--- src/rtl/pic_pkg.sv ---
// Shared definitions for the 8259A-style priority resolver: OCW2 field
// positions, command codes, acknowledge FSM states and a priority-rank helper.
package pic_pkg;

  // OCW2 field positions
  localparam int OP_R_BIT   = 7;
  localparam int OP_SL_BIT  = 6;
  localparam int OP_EOI_BIT = 5;
  localparam int OP_LVL_MSB = 2;
  localparam int OP_LVL_LSB = 0;

  // Command codes formed from {R, SL, EOI}
  localparam logic [2:0] CMD_NOP       = 3'b000;
  localparam logic [2:0] CMD_NSEOI     = 3'b001;
  localparam logic [2:0] CMD_FIXED     = 3'b010;
  localparam logic [2:0] CMD_SEOI      = 3'b011;
  localparam logic [2:0] CMD_SET_AROT  = 3'b100;
  localparam logic [2:0] CMD_ROT_NSEOI = 3'b101;
  localparam logic [2:0] CMD_SET_PRI   = 3'b110;
  localparam logic [2:0] CMD_ROT_SEOI  = 3'b111;

  // Two-pulse INTA acknowledge tracking
  typedef enum logic {
    WAIT_FIRST  = 1'b0,
    WAIT_SECOND = 1'b1
  } ack_state_e;

  // Rank of a level under the current bottom: 0 is highest priority, 7 lowest.
  function automatic logic [2:0] prio_rank(input logic [2:0] lvl, input logic [2:0] bottom);
    return lvl - bottom - 3'd1;
  endfunction

endpackage

--- src/rtl/pic_rotating_encoder.sv ---
// Rotating priority encoder: finds the highest-priority set bit of req_i when
// level (bottom_i+1) mod 8 is highest and bottom_i is lowest.
module pic_rotating_encoder
  import pic_pkg::*;
(
  input  logic [7:0] req_i,
  input  logic [2:0] bottom_i,
  output logic       valid_o,
  output logic [2:0] idx_o
);

  logic       valid_s;
  logic [2:0] idx_s;
  logic [2:0] lvl_s;

  // Walk levels from highest to lowest priority and keep the first one set.
  always_comb begin
    valid_s = 1'b0;
    idx_s   = 3'd0;
    lvl_s   = 3'd0;
    for (int j = 0; j < 8; j++) begin
      lvl_s   = bottom_i + 3'd1 + 3'(j);
      idx_s   = (req_i[lvl_s] && !valid_s) ? lvl_s : idx_s;
      valid_s = valid_s | req_i[lvl_s];
    end
  end

  assign valid_o = valid_s;
  assign idx_o   = idx_s;

endmodule

--- src/rtl/priority_resolver.sv ---
// 8259A-style interrupt priority resolver: IRR/IMR/ISR, fixed or rotating
// priority, fully nested INT generation, two-pulse INTA and OCW2 commands.
module priority_resolver
  import pic_pkg::*;
(
  input  logic       clk,
  input  logic       reset,
  input  logic [7:0] IR,
  input  logic [7:0] IM,
  input  logic [7:0] operation,
  input  logic       INTA,
  input  logic       AEOI,
  input  logic       LTIM,
  output logic       INT,
  output logic [2:0] INT_VEC,
  output logic [7:0] ISR,
  output logic [7:0] IRR,
  output logic [7:0] IMR
);

  ack_state_e state_q, state_d;
  logic [7:0] isr_q, isr_d;
  logic [7:0] irr_q, irr_d;
  logic [7:0] imr_q;
  logic       int_q, int_d;
  logic [2:0] vec_q, vec_d;
  logic [2:0] bottom_q, bottom_d;
  logic       arot_q, arot_d;
  logic [7:0] op_q;
  logic [7:0] ir_prev_q;
  logic       inta_sync1_q, inta_sync2_q, inta_prev_q;

  logic       ack_s, first_ack_s, second_ack_s;
  logic       op_fire_s;
  logic [2:0] cmd_s, op_lvl_s;
  logic       cand_valid_s, top_valid_s, eoi_valid_s;
  logic [2:0] cand_idx_s, top_idx_s, eoi_idx_s;
  logic       int_req_s;
  logic [7:0] isr_ack_s;
  logic [7:0] irr_clr_s;

  // Acknowledge event is the falling edge of the synchronised INTA.
  assign ack_s        = inta_prev_q & ~inta_sync2_q;
  assign first_ack_s  = ack_s && (state_q == WAIT_FIRST);
  assign second_ack_s = ack_s && (state_q == WAIT_SECOND);

  // A command runs once, in the cycle its value first differs from last cycle.
  assign op_fire_s = (operation != op_q);
  assign cmd_s     = {operation[OP_R_BIT], operation[OP_SL_BIT], operation[OP_EOI_BIT]};
  assign op_lvl_s  = operation[OP_LVL_MSB:OP_LVL_LSB];

  // Highest-priority unmasked request
  pic_rotating_encoder u_cand (
    .req_i    (irr_q & ~imr_q),
    .bottom_i (bottom_q),
    .valid_o  (cand_valid_s),
    .idx_o    (cand_idx_s)
  );

  // Highest-priority in-service level, used for nesting
  pic_rotating_encoder u_isr_top (
    .req_i    (isr_q),
    .bottom_i (bottom_q),
    .valid_o  (top_valid_s),
    .idx_o    (top_idx_s)
  );

  // Highest-priority in-service level after this cycle's INTA update, for EOI
  pic_rotating_encoder u_eoi (
    .req_i    (isr_ack_s),
    .bottom_i (bottom_q),
    .valid_o  (eoi_valid_s),
    .idx_o    (eoi_idx_s)
  );

  assign int_req_s = cand_valid_s &&
                     (!top_valid_s ||
                      (prio_rank(cand_idx_s, bottom_q) < prio_rank(top_idx_s, bottom_q)));

  // ISR after the INTA effects, before any command clear is applied.
  always_comb begin
    isr_ack_s = isr_q;
    if (first_ack_s && cand_valid_s) begin
      isr_ack_s[cand_idx_s] = 1'b1;
    end else if (second_ack_s && AEOI) begin
      isr_ack_s[vec_q] = 1'b0;
    end else begin
      isr_ack_s = isr_q;
    end
  end

  // Acknowledge FSM, IRR update and OCW2 command execution.
  always_comb begin
    state_d   = state_q;
    isr_d     = isr_ack_s;
    irr_d     = irr_q;
    vec_d     = vec_q;
    bottom_d  = bottom_q;
    arot_d    = arot_q;
    int_d     = 1'b0;
    irr_clr_s = 8'h00;

    case (state_q)
      WAIT_FIRST: begin
        if (ack_s) begin
          state_d = WAIT_SECOND;
          if (cand_valid_s) begin
            vec_d                 = cand_idx_s;
            irr_clr_s[cand_idx_s] = 1'b1;
          end else begin
            vec_d = vec_q;
          end
        end else begin
          int_d = int_req_s;
        end
      end
      WAIT_SECOND: begin
        if (ack_s) begin
          state_d = WAIT_FIRST;
          if (AEOI && arot_q) begin
            bottom_d = vec_q;
          end else begin
            bottom_d = bottom_q;
          end
        end else begin
          state_d = WAIT_SECOND;
        end
      end
      default: begin
        state_d = WAIT_FIRST;
      end
    endcase

    if (LTIM) begin
      irr_d = IR;
    end else begin
      irr_d = (irr_q & ~irr_clr_s) | (IR & ~ir_prev_q);
    end

    if (op_fire_s) begin
      case (cmd_s)
        CMD_NOP: begin
          isr_d = isr_ack_s;
        end
        CMD_NSEOI: begin
          if (eoi_valid_s) begin
            isr_d[eoi_idx_s] = 1'b0;
          end else begin
            isr_d = isr_ack_s;
          end
        end
        CMD_FIXED: begin
          bottom_d = 3'd7;
          arot_d   = 1'b0;
        end
        CMD_SEOI: begin
          isr_d[op_lvl_s] = 1'b0;
        end
        CMD_SET_AROT: begin
          arot_d = 1'b1;
        end
        CMD_ROT_NSEOI: begin
          if (eoi_valid_s) begin
            isr_d[eoi_idx_s] = 1'b0;
            bottom_d         = eoi_idx_s;
          end else begin
            isr_d = isr_ack_s;
          end
        end
        CMD_SET_PRI: begin
          bottom_d = op_lvl_s;
        end
        CMD_ROT_SEOI: begin
          if (eoi_valid_s) begin
            isr_d[op_lvl_s] = 1'b0;
            bottom_d        = op_lvl_s;
          end else begin
            isr_d = isr_ack_s;
          end
        end
        default: begin
          isr_d = isr_ack_s;
        end
      endcase
    end else begin
      isr_d = isr_ack_s;
    end
  end

  // State registers; reset restores fixed priority with IR0 highest.
  always_ff @(posedge clk or posedge reset) begin
    if (reset) begin
      state_q      <= WAIT_FIRST;
      isr_q        <= 8'h00;
      irr_q        <= 8'h00;
      imr_q        <= 8'h00;
      int_q        <= 1'b0;
      vec_q        <= 3'd0;
      bottom_q     <= 3'd7;
      arot_q       <= 1'b0;
      op_q         <= 8'h00;
      ir_prev_q    <= 8'h00;
      inta_sync1_q <= 1'b0;
      inta_sync2_q <= 1'b0;
      inta_prev_q  <= 1'b0;
    end else begin
      state_q      <= state_d;
      isr_q        <= isr_d;
      irr_q        <= irr_d;
      imr_q        <= IM;
      int_q        <= int_d;
      vec_q        <= vec_d;
      bottom_q     <= bottom_d;
      arot_q       <= arot_d;
      op_q         <= operation;
      ir_prev_q    <= IR;
      inta_sync1_q <= INTA;
      inta_sync2_q <= inta_sync1_q;
      inta_prev_q  <= inta_sync2_q;
    end
  end

  assign INT     = int_q;
  assign INT_VEC = vec_q;
  assign ISR     = isr_q;
  assign IRR     = irr_q;
  assign IMR     = imr_q;

endmodule

--- config.mk ---
export PLATFORM = ihp-sg13g2
export DESIGN_NAME = priority_resolver
export DESIGN_NICKNAME = d
export VERILOG_FILES = /design/src/rtl/pic_pkg.sv /design/src/rtl/pic_rotating_encoder.sv /design/src/rtl/priority_resolver.sv
export SDC_FILE = /design/constraint.sdc
export NUM_CORES = 1
export LEC_CHECK = 0
export BUFFER_PORTS_ARGS = -buffer_cell sg13g2_buf_2
export CAP_MARGIN = 15
export CORE_MARGIN = 35
export CORE_UTILIZATION = 45
export DETAILED_ROUTE_END_ITERATION = 16
export SYNTH_ARGS = -nofsm -noshare
export SYNTH_HDL_FRONTEND = slang
export SYNTH_HIERARCHICAL = 1
export SYNTH_SLANG_ARGS = --single-unit
--- constraint.sdc ---
create_clock -name clk -period 4.1 [get_ports clk]
set_clock_uncertainty 0.2 [all_clocks]
set_input_delay 0.205 -clock clk [delete_from_list [all_inputs] [get_ports clk]]
set_output_delay 0.205 -clock clk [all_outputs]
set_load 0.01 [all_outputs]
; Word-level counts from Yosys, hierarchy flattened
; Cells that the tools add are included.
[classes]
addsub = 12
order_cmp = 17
n_eq_ne = 8
mux = 103
bitwise_logic = 38
n_reduce_logical = 58
[op_table]
columns = op, n
row1 = $mux W3, 30
row2 = $bmux W1 S3, 24
row3 = $mux W8, 9
row4 = $and A8 B8 Y8, 6
row5 = $lt A3 B4 Y1 const B, 12
row6 = $not A8 Y8, 6
row7 = $mux W1, 32
row8 = $logic_and A1 B1 Y1, 31
row9 = $pmux W8 S3, 1
row10 = $logic_not A1 Y1, 22
row11 = $or A1 B1 Y1, 21
row12 = $or A8 B8 Y8, 2
row13 = $add A3 B3 Y3 const B, 4
row14 = $demux W1 S3, 4
row15 = $eq A3 B3 Y1 const B, 4
row16 = $ge A3 B1 Y1 const B, 4
row17 = $pmux W3 S4, 1
row18 = $ne A8 B8 Y1, 1
row19 = $add A3 B1 Y3 const B, 2
row20 = $add A3 B2 Y3 const B, 2
row21 = $eq A3 B2 Y1 const B, 2
row22 = $sub A3 B1 Y3 const B, 2
row23 = $sub A3 B3 Y3, 2
row24 = $pmux W1 S2, 2
row25 = 9 further kinds, 10
[word_totals]
ff_bits = 52
input_bits = 29
out_inout_bits = 28
word_cells = 249

; Depth between registers and ports, before layout
; Gate-level depths: netlist of run 1.
[logic_depth]
ltp_word = 39
ltp_mapped = 27
depth_no_buf = 25

; Cells and area by module
; Netlist of run 1, hierarchy kept.
[modules_own_cells]
columns = mod, instances, cells_each, area_each_um2, seq_area_each_um2
row1 = priority_resolver, 1, 269, 4658.9, 2547.4
row2 = pic_rotating_encoder, 3, 98, 1398.9, 0.0

; Worst setup path after synthesis of run 1
; OpenSTA, ideal clock, no wires.
[synth_timing]
path_kind = flip-flop to flip-flop
start = reg bottom_q[1]
end = reg isr_q[2] (netlist: ISR[2])
setup_time_ns = 0.138
arrival_ns = 3.349
required_ns = 3.762
slack_ns = 0.413
stages_incl_launch_ff = 26
n_path_buf = 3
period_less_slack_ns = 3.687
path_cell_list = dfrbpq_1 > inv_1 > buf_16 > buf_16 > mux2_1 > mux4_1 > nor3_2 > nand3_1 > nand4_1 > and4_1 > buf_1 > nor2b_1 > and2_1 > nor2_1 > a21oi_1 > mux4_1 > mux2_1 > or2_1 > nor3_1 > o21ai_1 > nand4_1 > and4_1 > nor2b_1 > a22oi_1 > nand2_1 > a221oi_1
[synth_between]
elab_chain_len = 39
word_cells_on_any_way = 118
cone_classes = add/sub: 8 / order compare: 4 / mux: 57 / bitwise: 18 / reduce/logical: 31
[synth_lines]
columns = item, line_no
row1 = start: declaration, priority_resolver.sv:27  ; logic [2:0] bottom_q, bottom_d;
row2 = start signal: assignment, priority_resolver.sv:213  ; bottom_q <= bottom_d;
row3 = $add A3 B1 Y3 (*), pic_rotating_encoder.sv:22  ; lvl_s = bottom_i + 3'd1 + 3'(j);
row4 = $add A3 B1 Y3, pic_rotating_encoder.sv:22
row5 = $bmux W1 S3, "pic_rotating_encoder.sv:23, pic_rotating_encoder.sv:24"
row6 = $mux W1 (not written as such), "pic_rotating_encoder.sv:23, pic_rotating_encoder.sv:24"
row7 = $or A1 B1 Y1, pic_rotating_encoder.sv:24  ; valid_s = valid_s | req_i[lvl_s];
row8 = $logic_not A1 Y1 / $or A1 B1 Y1 (equally long branches), "pic_rotating_encoder.sv:23, pic_rotating_encoder.sv:24"
row9 = $logic_and A1 B1 Y1 (tied with other cells), pic_rotating_encoder.sv:23  ; idx_s = (req_i[lvl_s] && !valid_s) ? lvl_s : idx_s;
row10 = $mux W3 (tied with other cells) (4 in a row), pic_rotating_encoder.sv:23
row11 = [2 not listed], n/a
row12 = via cand_idx_s[1], priority_resolver.sv:37  ; logic [2:0] cand_idx_s, top_idx_s, eoi_idx_s;
row13 = [6 not listed], n/a
row14 = via isr_ack_s[3], priority_resolver.sv:39  ; logic [7:0] isr_ack_s;
row15 = [11 not listed], n/a
row16 = via eoi_idx_s[1], priority_resolver.sv:37
row17 = [2 not listed], n/a
row18 = $mux W1 (not written as such), "priority_resolver.sv:147, priority_resolver.sv:164"
row19 = $demux W1 S3 (*), "priority_resolver.sv:147, priority_resolver.sv:164"
row20 = $not A8 Y8 (no source line) (*), n/a
row21 = $and A8 B8 Y8 (no source line) (*), n/a
row22 = $mux W8 (*), "priority_resolver.sv:146, priority_resolver.sv:163"
row23 = $pmux W8 S3 (*), priority_resolver.sv:141  ; case (cmd_s)
row24 = $mux W8 (*), priority_resolver.sv:140  ; if (op_fire_s) begin
row25 = via isr_d[2], priority_resolver.sv:22  ; logic [7:0] isr_q, isr_d;
row26 = end signal: assignment, priority_resolver.sv:208  ; isr_q <= isr_d;
row27 = end: declaration, priority_resolver.sv:22
; The timed path passes the listed nets; every way through them passes the cells marked *. The select of a mux whose other input is x is not followed.
; A chain may end at the register's enable or synchronous reset.

; Worst setup path in the final report of run 1
; Ends and elaborated chain as after synthesis.

==> flow_summary.toml, run 1 <==
[run_status]
status = "complete, but fails checks"
violations = "negative hold slack"

[critical_path]
cp.required_ps = 3940
critical_path_class = "reg -> reg"
crit_arrival_ps = 3710
end_kind = "register"
worstSetupStartpointType = "register"
cp_max_fo = 8

[sta]
worst_slack_ps = 225
setup_viol = 0
final_max_slew_viol_count = 0
hold_ws_ps = -1.34
min_period_ps = 3880
worst_pin_slew_ps = 277
drv_fanout = 0
max_slew_margin_pct = 89.0
fmax_mhz = 258
period_share_pct = 94.5
hold_viol_final = 1

[clock_tree]
cts_made_buffers = 9
htree_levels = 3
clockBufferDepth = 2
tritoncts = "built"
ctsRootBufferMaster = "buf_8"
clock_sinks = 52
clk_latency_ps = 170
clkTransAtPathRegs_ps = 30

[final_layout]
final_core_util_pct = 51.7
drive_gt1_share_pct = 15.1
final_cell_mix = "59 x buf_2, 55 x buf_1, 53 x mux2_1, 52 x dfrbpq_1, 49 x nor2_1"
design_area_sq_mm = 0.00985
final_common_cell = "buf_2"
fillers = 1108
nNetsFinal = 710
areaGrowthSynthToFinish_pct = 11.3
n_antenna_cell = 0

[placed_design]
dp_hpwl_um = 15700
placed_cell_area_sq_mm = 0.00915
gp_congestion = 0.486
port_buffers = 56
dp_worst_setup_slack_ps = -6.67

[yosys]
synth_seq_cells = 52
syn_avg_cell_area_sq_um = 15.7
synthesis.area_sq_mm = 0.00886
syn_nets = 592
ys_seq_area_share_pct = 28.8
syn_inst = 563
synth_warnings = 6
synthDistinctLibCells = 36

[floorplan]
io_pins = 57
dieArea_sq_mm = 0.0442
die_height_um = 210
floorplan.initialDensity_pct = 46.4
coreArea_sq_mm = 0.0191
die_x_um = 210
nWellTaps = 0
fp-row-count = 36

[drt]
first_pass_iters = 4
wl_per_cell_um = 28.8
drcViolationCount = 0
vias = 4593
antenna_left = 0
viasPerCell = 6.72
wl_um = 19700
drtIter0Drc = 331

[min_path]
hp-class = "reg -> reg"

[global_route]
grt.overflow.total = 0
first_global_vias = 4469
grtUsageTotal_pct = 5.70
grt_pass1_wl_um = 30200
antenna_found_initial = 0
grt_max_degree = 9

[run]
cap_violations = 0
==> layer usage <==
layer | wire, um | GRT usage (%)
Metal4 | 886 | 0.107
Metal3 | 7490 | 7.88
Metal5 | 0 | 0
Metal2 | 11300 | 15.6
==> final cells by class <==
class | count | area, sq um | share of cell area [%]
Timing Repair Buffer | 137 | 1310 | 13.3
Clock buffer | 9 | 212 | 2.15
Multi-Input combinational cell | 447 | 5570 | 56.5
Inverter | 34 | 194 | 1.97
Clock inverter | 4 | 21.8 | 0.221
Sequential cell | 52 | 2550 | 25.9
==> worst paths after layout <==
path / startpoint / end / slack, ps / depth (start not counted)
max in group asynchronous: reset / INT_VEC[2]$_DFFE_PP0P_ / 2960 / 4
hold reg to reg: inta_sync1_q$_DFF_PP0_ / inta_sync2_q$_DFF_PP0_ / -1 / 0
min in group asynchronous: reset / ir_prev_q[2]$_DFF_PP0_ / 200 / 2
setup reg to reg: bottom_q[1]$_DFF_PP1_ / ISR[2]$_DFF_PP0_ / 220 / 24
hold / removal: inta_sync1_q$_DFF_PP0_ / inta_sync2_q$_DFF_PP0_ / -1 / 0
setup / recovery: bottom_q[1]$_DFF_PP1_ / ISR[2]$_DFF_PP0_ / 220 / 24
==> Yosys cell counts (all sizes together) <==
cell type   n  area, sq um
a21o       11          140
a21oi      49          445
a221oi     12          174
a22oi      16          174
and2       22          200
and3        2         25.4
and4        3         43.5
buf        30          615
dfrbpq     52         2550
inv        34          191
mux2       56         1020
mux4       24          914
nand2      30          225
nand2b     19          172
nand3      36          327
nand4      14          152
nor2       51          377
nor2b      26          247
nor3       10          112
nor4        4         65.3
o21ai      27          245
or2        12          109
or4         3         43.5
xnor2      10          145
xor2       10          145
==> through the flow <==
step / instances / TNS [ps]
2_1_floorplan: 563 / 0
3_3_place_gp: 644 / 0
3_5_place_dp: 644 / -6.67
4_1_cts: 679 / 0
5_1_grt: 683 / -38.5
6_report: 683 / 0
==> timing repair <==
action,CTS,global route
setup buffers,0,4
hold endpoints to repair,22,0
hold buffers,22,0
resized for setup,1,15
cloned,0,0
pin swaps,0,3
setup endpoints to repair,1,11
==> registers in the layout, summed over array words and instances (netlist names), 3 cells and up <==
signal     flops
IRR            8
IMR            8
op_q           8
ISR            8
ir_prev_q      8
INT_VEC        3
bottom_q       3
==> kinds of logic (layout without fill, tap and decap cells) <==
logic type / Yosys count / in the layout / synth area share (%)
buffers and inverters: 64 / 184 / 9.10
muxes: 80 / 80 / 21.9
DFF: 52 / 52 / 28.8
xor gates and xnor gates: 20 / 20 / 3.28
and+or+nand+nor: 232 / 232 / 23.7
AOI/OAI and AO/OA: 115 / 115 / 13.3
==> worst max-delay path, stage by stage, from the launching register on <==
cell and delay, ps:
dfrbpq_1 220, inv_2 100, buf_1 150, mux4_1 270, mux2_1 170, nor2_1 100
a21oi_1 90, or4_1 210, nand4_1 70, and4_2 240, nor2b_1 160, and2_1 150
nor2_1 70, a21oi_2 150, mux4_1 220, mux2_1 140, or2_1 110, nor3_1 40
o21ai_1 170, nand4_1 140, and4_2 170, nor2b_1 90, a22oi_1 100, nand2_1 70
a221oi_1 130
Power of run 1 is not shown: default switching activity piles up to over one toggle a cycle in this logic, so the estimate is an artifact.
==> run 2, diff against run 1 <==
- GPL_TIMING_DRIVEN: default -> 0
==> run 2 against run 1 <==
  * The run now ends clean
  * Via count up 7.7%
  * Largest cell class unchanged
  * Critical path depth up 5
  * Setup slack worse by 70 ps
  * First-iteration DRC count down 0.91%
  * Worst hold slack better by 18 ps
  * Clock-buffer cell count unchanged
  * Maximum frequency down 1.8%
  * Sequential share of layout area down 2.4 points
  * Register-to-register slack worse by 70 ps
  * Die area unchanged
  * Core utilization up 5.3 points
  * Final area up 10%
==> flow_summary.toml, run 2 (synthesis gave the netlist of run 1 again) <==
[drt]
viasPerCell = 6.67
antenna_left = 0
drtIter0Drc = 328
wl_um = 21000
first_pass_iters = 5
wl_metal3_um = 7980
wl_metal2_um = 12100
wl_metal4_um = 941
wl_per_cell_um = 28.3
drcViolationCount = 0
vias = 4945

[placed_design]
gp_congestion = 0.490
port_buffers = 56
dp_hpwl_um = 16200

[clock_tree]
clk_latency_ps = 170
clkTransAtPathRegs_ps = 30
cts_made_buffers = 9
htree_levels = 3
ctsRootBufferMaster = "buf_8"
clockBufferDepth = 2
clock_sinks = 52
tritoncts = "built"

[sta]
setup_viol = 0
fmax_mhz = 253
drv_fanout = 0
hold_viol_final = 0
min_period_ps = 3950
period_share_pct = 96.2
worst_pin_slew_ps = 339
max_slew_margin_pct = 86.5
setup_tns_ps = 0
final_max_slew_viol_count = 0

[final_layout]
final_cell_mix = "83 x buf_1, 65 x buf_2, 51 x dfrbpq_1, 47 x mux2_1, 46 x nor2_1"
final_common_cell = "buf_1"
drive_gt1_share_pct = 20.8
areaGrowthSynthToFinish_pct = 22.6
n_antenna_cell = 0
nNetsFinal = 768

[critical_path]
crit_top_cell = "buf_4"
cpPeakStageDelay_ps = 250
crit_arrival_ps = 3770
cp_num_buf_inv = 8
cp.required_ps = 3930
cp_max_fo = 8
path_depth = 29
path_delay_family = "simple AND/OR/NAND/NOR gates"
ff2ff_setup_slack_ps = 150
critical_path_class = "reg -> reg"
slowest_stage = "or4_1"
end_kind = "register"
r2r_cells = 29
worstSetupStartpointType = "register"

[global_route]
grt_pass1_wl_um = 31400
antenna_found_initial = 0
grt.overflow.total = 0
first_global_vias = 4643
grt_max_degree = 9
grtUsageTotal_pct = 5.95

[run]
cap_violations = 0

[min_path]
hp-class = "reg -> reg"
hold_path_depth = 0

[floorplan]
coreArea_sq_mm = 0.0191
dieArea_sq_mm = 0.0442
die_x_um = 210
fp-row-count = 36
io_pins = 57
floorplan.initialDensity_pct = 46.4
nWellTaps = 0
die_height_um = 210

[run_status]
status = "finished clean"
[run 2: layout make-up]
class	count	area, sq um
Sequential cell	52	2550
Fill cell	1055	8210
Multi-Input combinational cell	447	5640
Inverter	34	209
Clock buffer	9	212
Buffer	29	613
Timing Repair Buffer	166	1610
Clock inverter	4	21.8
[run 2: timing repair]
item	4_1_cts	5_1_grt
hold buffers	25	0
endpoints found under the hold margin	25	0
gates cloned	0	0
setup endpoints to repair	11	11
pin swaps	5	21
resized for setup	28	31
setup buffers	16	32
[run 2: layer usage]
layer	share of wire (%)	GRT usage [%]	vias to the layer above
Metal5	0	0	-
Metal4	4.5	0.0485	0
Metal2	58	16.6	2301
Metal3	38	8.06	190
Metal1	-	-	2454
[run 2: metrics by stage]
step / area, sq um / setup slack [ps] / hold slack [ps] / instances / util, %
after global placement: 9360 / -233 / -15.1 / 619 / 49.1
final: 10900 / 155 / 17.0 / 741 / 56.9
after CTS: 10500 / 1.23 / 20.0 / 710 / 55.1
after floorplan: 8860 / 413 / -16.4 / 563 / -
after detailed placement: 9630 / -975 / -13.4 / 656 / 50.5
after global routing: 10900 / -53.4 / 24.6 / 741 / 56.9
[run 2: final timing paths]
path                                              from                    end
min in group asynchronous                        reset      op_q[6]$_DFF_PP0_
worst min register to register  inta_sync2_q$_DFF_PP0_  inta_prev_q$_DFF_PP0_
worst min-delay path            inta_sync2_q$_DFF_PP0_  inta_prev_q$_DFF_PP0_
max in group asynchronous                        reset       IMR[1]$_DFF_PP0_
worst max-delay path             bottom_q[0]$_DFF_PP1_       ISR[0]$_DFF_PP0_
worst max register to register   bottom_q[0]$_DFF_PP1_       ISR[0]$_DFF_PP0_
Power of run 2 is left out for the same reason.
==> run 3, diff against run 2 <==
- REMOVE_ABC_BUFFERS: default -> 1
- SYNTH_HIERARCHICAL: 1 -> default
==> run 3 against run 2 <==
  * The flow now finishes with violations (negative hold slack)
  * Synthesized cell count up 20%
  * Cell count up 8.6%
  * Maximum frequency about the same
  * Register-to-register slack about the same
  * Die area up 4.2%
  * Core utilization down 3.4 points
  * Critical path type unchanged
  * Largest cell class unchanged
==> flow_summary.toml, run 3 <==
[yosys]
syn_inst = 675
syn_avg_cell_area_sq_um = 14.0
ys_seq_area_share_pct = 27.1
synthTopCellsByArea = "dfrbpq_1 27%, mux4_1 9.7%, o21ai_1 8.4%"
synth_seq_cells = 52
yosysTopAreaCell = "dfrbpq_1"
synthDistinctLibCells = 36
synth_ff_type = "dfrbpq_1"
synth_warnings = 1
synth_top_area_share_pct = 27.1
synth_most_common_cell = "o21ai_1"
synthesis.area_sq_mm = 0.00942
synth_common_cells = "87 x o21ai_1, 55 x nand2_1, 52 x dfrbpq_1, 44 x nor2_1, 43 x a21oi_1"

[clock_tree]
clk_latency_ps = 180
clkTransAtPathRegs_ps = 30
tritoncts = "built"
cts_made_buffers = 9
clock_sinks = 52
ctsRootBufferMaster = "buf_8"
htree_levels = 3
clockBufferDepth = 2

[floorplan]
io_pins = 57
die_height_um = 215
dieArea_sq_mm = 0.0461
die_x_um = 215
coreArea_sq_mm = 0.0202
floorplan.initialDensity_pct = 46.6
nWellTaps = 0
fp-row-count = 37

[final_layout]
final_common_cell = "o21ai_1"
final_core_util_pct = 53.5
drive_gt1_share_pct = 13.8
nNetsFinal = 832
n_antenna_cell = 0
areaGrowthSynthToFinish_pct = 14.8
final_cell_mix = "87 x o21ai_1, 72 x buf_2, 67 x buf_1, 55 x nand2_1, 52 x dfrbpq_1"
stdcell_count = 805
fillers = 1174

[sta]
max_slew_margin_pct = 85.2
setup_tns_ps = 0
drv_fanout = 0
final_max_slew_viol_count = 0
hold_viol_final = 1
min_period_ps = 3950
period_share_pct = 96.3
hold_ws_ps = -2.25
setup_viol = 0
fmax_mhz = 253
worst_pin_slew_ps = 371

[critical_path]
end_kind = "register"
worstSetupStartpointType = "register"
cp.required_ps = 3930
cp_max_fo = 8
critical_path_class = "reg -> reg"
crit_arrival_ps = 3770

[placed_design]
dp_hpwl_um = 19500
dp_cells = 730
port_buffers = 56
gp_congestion = 0.505

[drt]
wl_metal3_um = 10600
drcViolationCount = 0
wl_um = 24600
vias = 5750
first_pass_iters = 5
drtIter0Drc = 408
wl_per_cell_um = 30.5
wl_metal4_um = 1710
viasPerCell = 7.14
antenna_left = 0
wl_metal2_um = 12200

[global_route]
grtUsageTotal_pct = 7.01
grt_max_degree = 9
first_global_vias = 5610
antenna_found_initial = 0
grt_pass1_wl_um = 38000
grt.overflow.total = 0

[run_status]
violations = "negative hold slack"
status = "complete, but fails checks"

[run]
cap_violations = 0

[min_path]
hp-class = "reg -> reg"
-- run 3: cell types whose count changed after synthesis, sizes merged, moves of 17 or more --
cell / delta
buf: +29
nand3: -19
mux2: -28
nand2: +27
a22oi: +17
o21ai: +60
-- run 3: area by class of cell --
cell class                 instances  area, sq um  share of cell area (%)
multi-input combinational        533         6120                    56.6
timing repair buffer             176         1740                    16.1
clock inverter                     4         21.8                   0.201
sequential                        52         2550                    23.6
inverter                          31          171                    1.58
clock buffer                       9          212                    1.96
-- run 3: timing repair --
action	CTS	global route
endpoints found under the setup margin	11	11
pin swaps	9	17
endpoints found under the hold margin	25	0
hold buffers	24	0
resized for setup	21	25
setup buffers	19	23
-- run 3: cells by family after synthesis --
family,share of synthesized area (%)
AND/OR/NAND/NOR,25.5
XOR/XNOR,2.16
AO/OA/AOI/OAI,21.8
buffers and inverters,8.36
flip-flops,27.1
multiplexers,15.1
-- run 3: path summary, 6_finish.rpt --
check                           cells past startpoint                   start  slack (ps)                      to
worst max register to register                     24   bottom_q[1]$_DFF_PP1_         150        ISR[6]$_DFF_PP0_
worst min register to register                      0  inta_sync1_q$_DFF_PP0_          -2  inta_sync2_q$_DFF_PP0_
min in group asynchronous                           2                   reset         120        ISR[7]$_DFF_PP0_
worst max-delay path                               24   bottom_q[1]$_DFF_PP1_         150        ISR[6]$_DFF_PP0_
worst min-delay path                                0  inta_sync1_q$_DFF_PP0_          -2  inta_sync2_q$_DFF_PP0_
max in group asynchronous                           5                   reset        2760       op_q[6]$_DFF_PP0_
-- run 3: critical path: stages, from the launching register on --
cell and delay, ps:
dfrbpq_1 210, buf_2 130, buf_4 140, buf_4 130
buf_4 130, or3_1 140, nand2_2 130, buf_1 120
mux2_1 190, o21ai_1 90, a221oi_1 170, buf_1 130
nand2b_1 140, nand4_1 220, o21ai_1 280, buf_2 150
mux2_1 130, a21oi_1 90, a21o_1 150, a21o_1 120
a221oi_1 190, buf_1 130, o21ai_1 90, nor2b_1 100
a221oi_1 100
-- run 3: per-stage QoR --
step           cell area, sq um  setup slack (ps)
6_report                  10800               153
3_3_place_gp               9310             -1810
2_1_floorplan              8800              -369
5_1_grt                   10800             -29.2
3_5_place_dp               9730              -767
4_1_cts                   10600              1.99
-- run 3: metal layers --
metal,vias to the layer above,global-route usage (%),part of all wire [%]
Metal1,2783,-,-
Metal2,2641,17.3,50
Metal3,311,11.0,43
Metal4,15,0.427,6.9
Metal5,-,0,0.20
Power of run 3 is left out for the same reason.
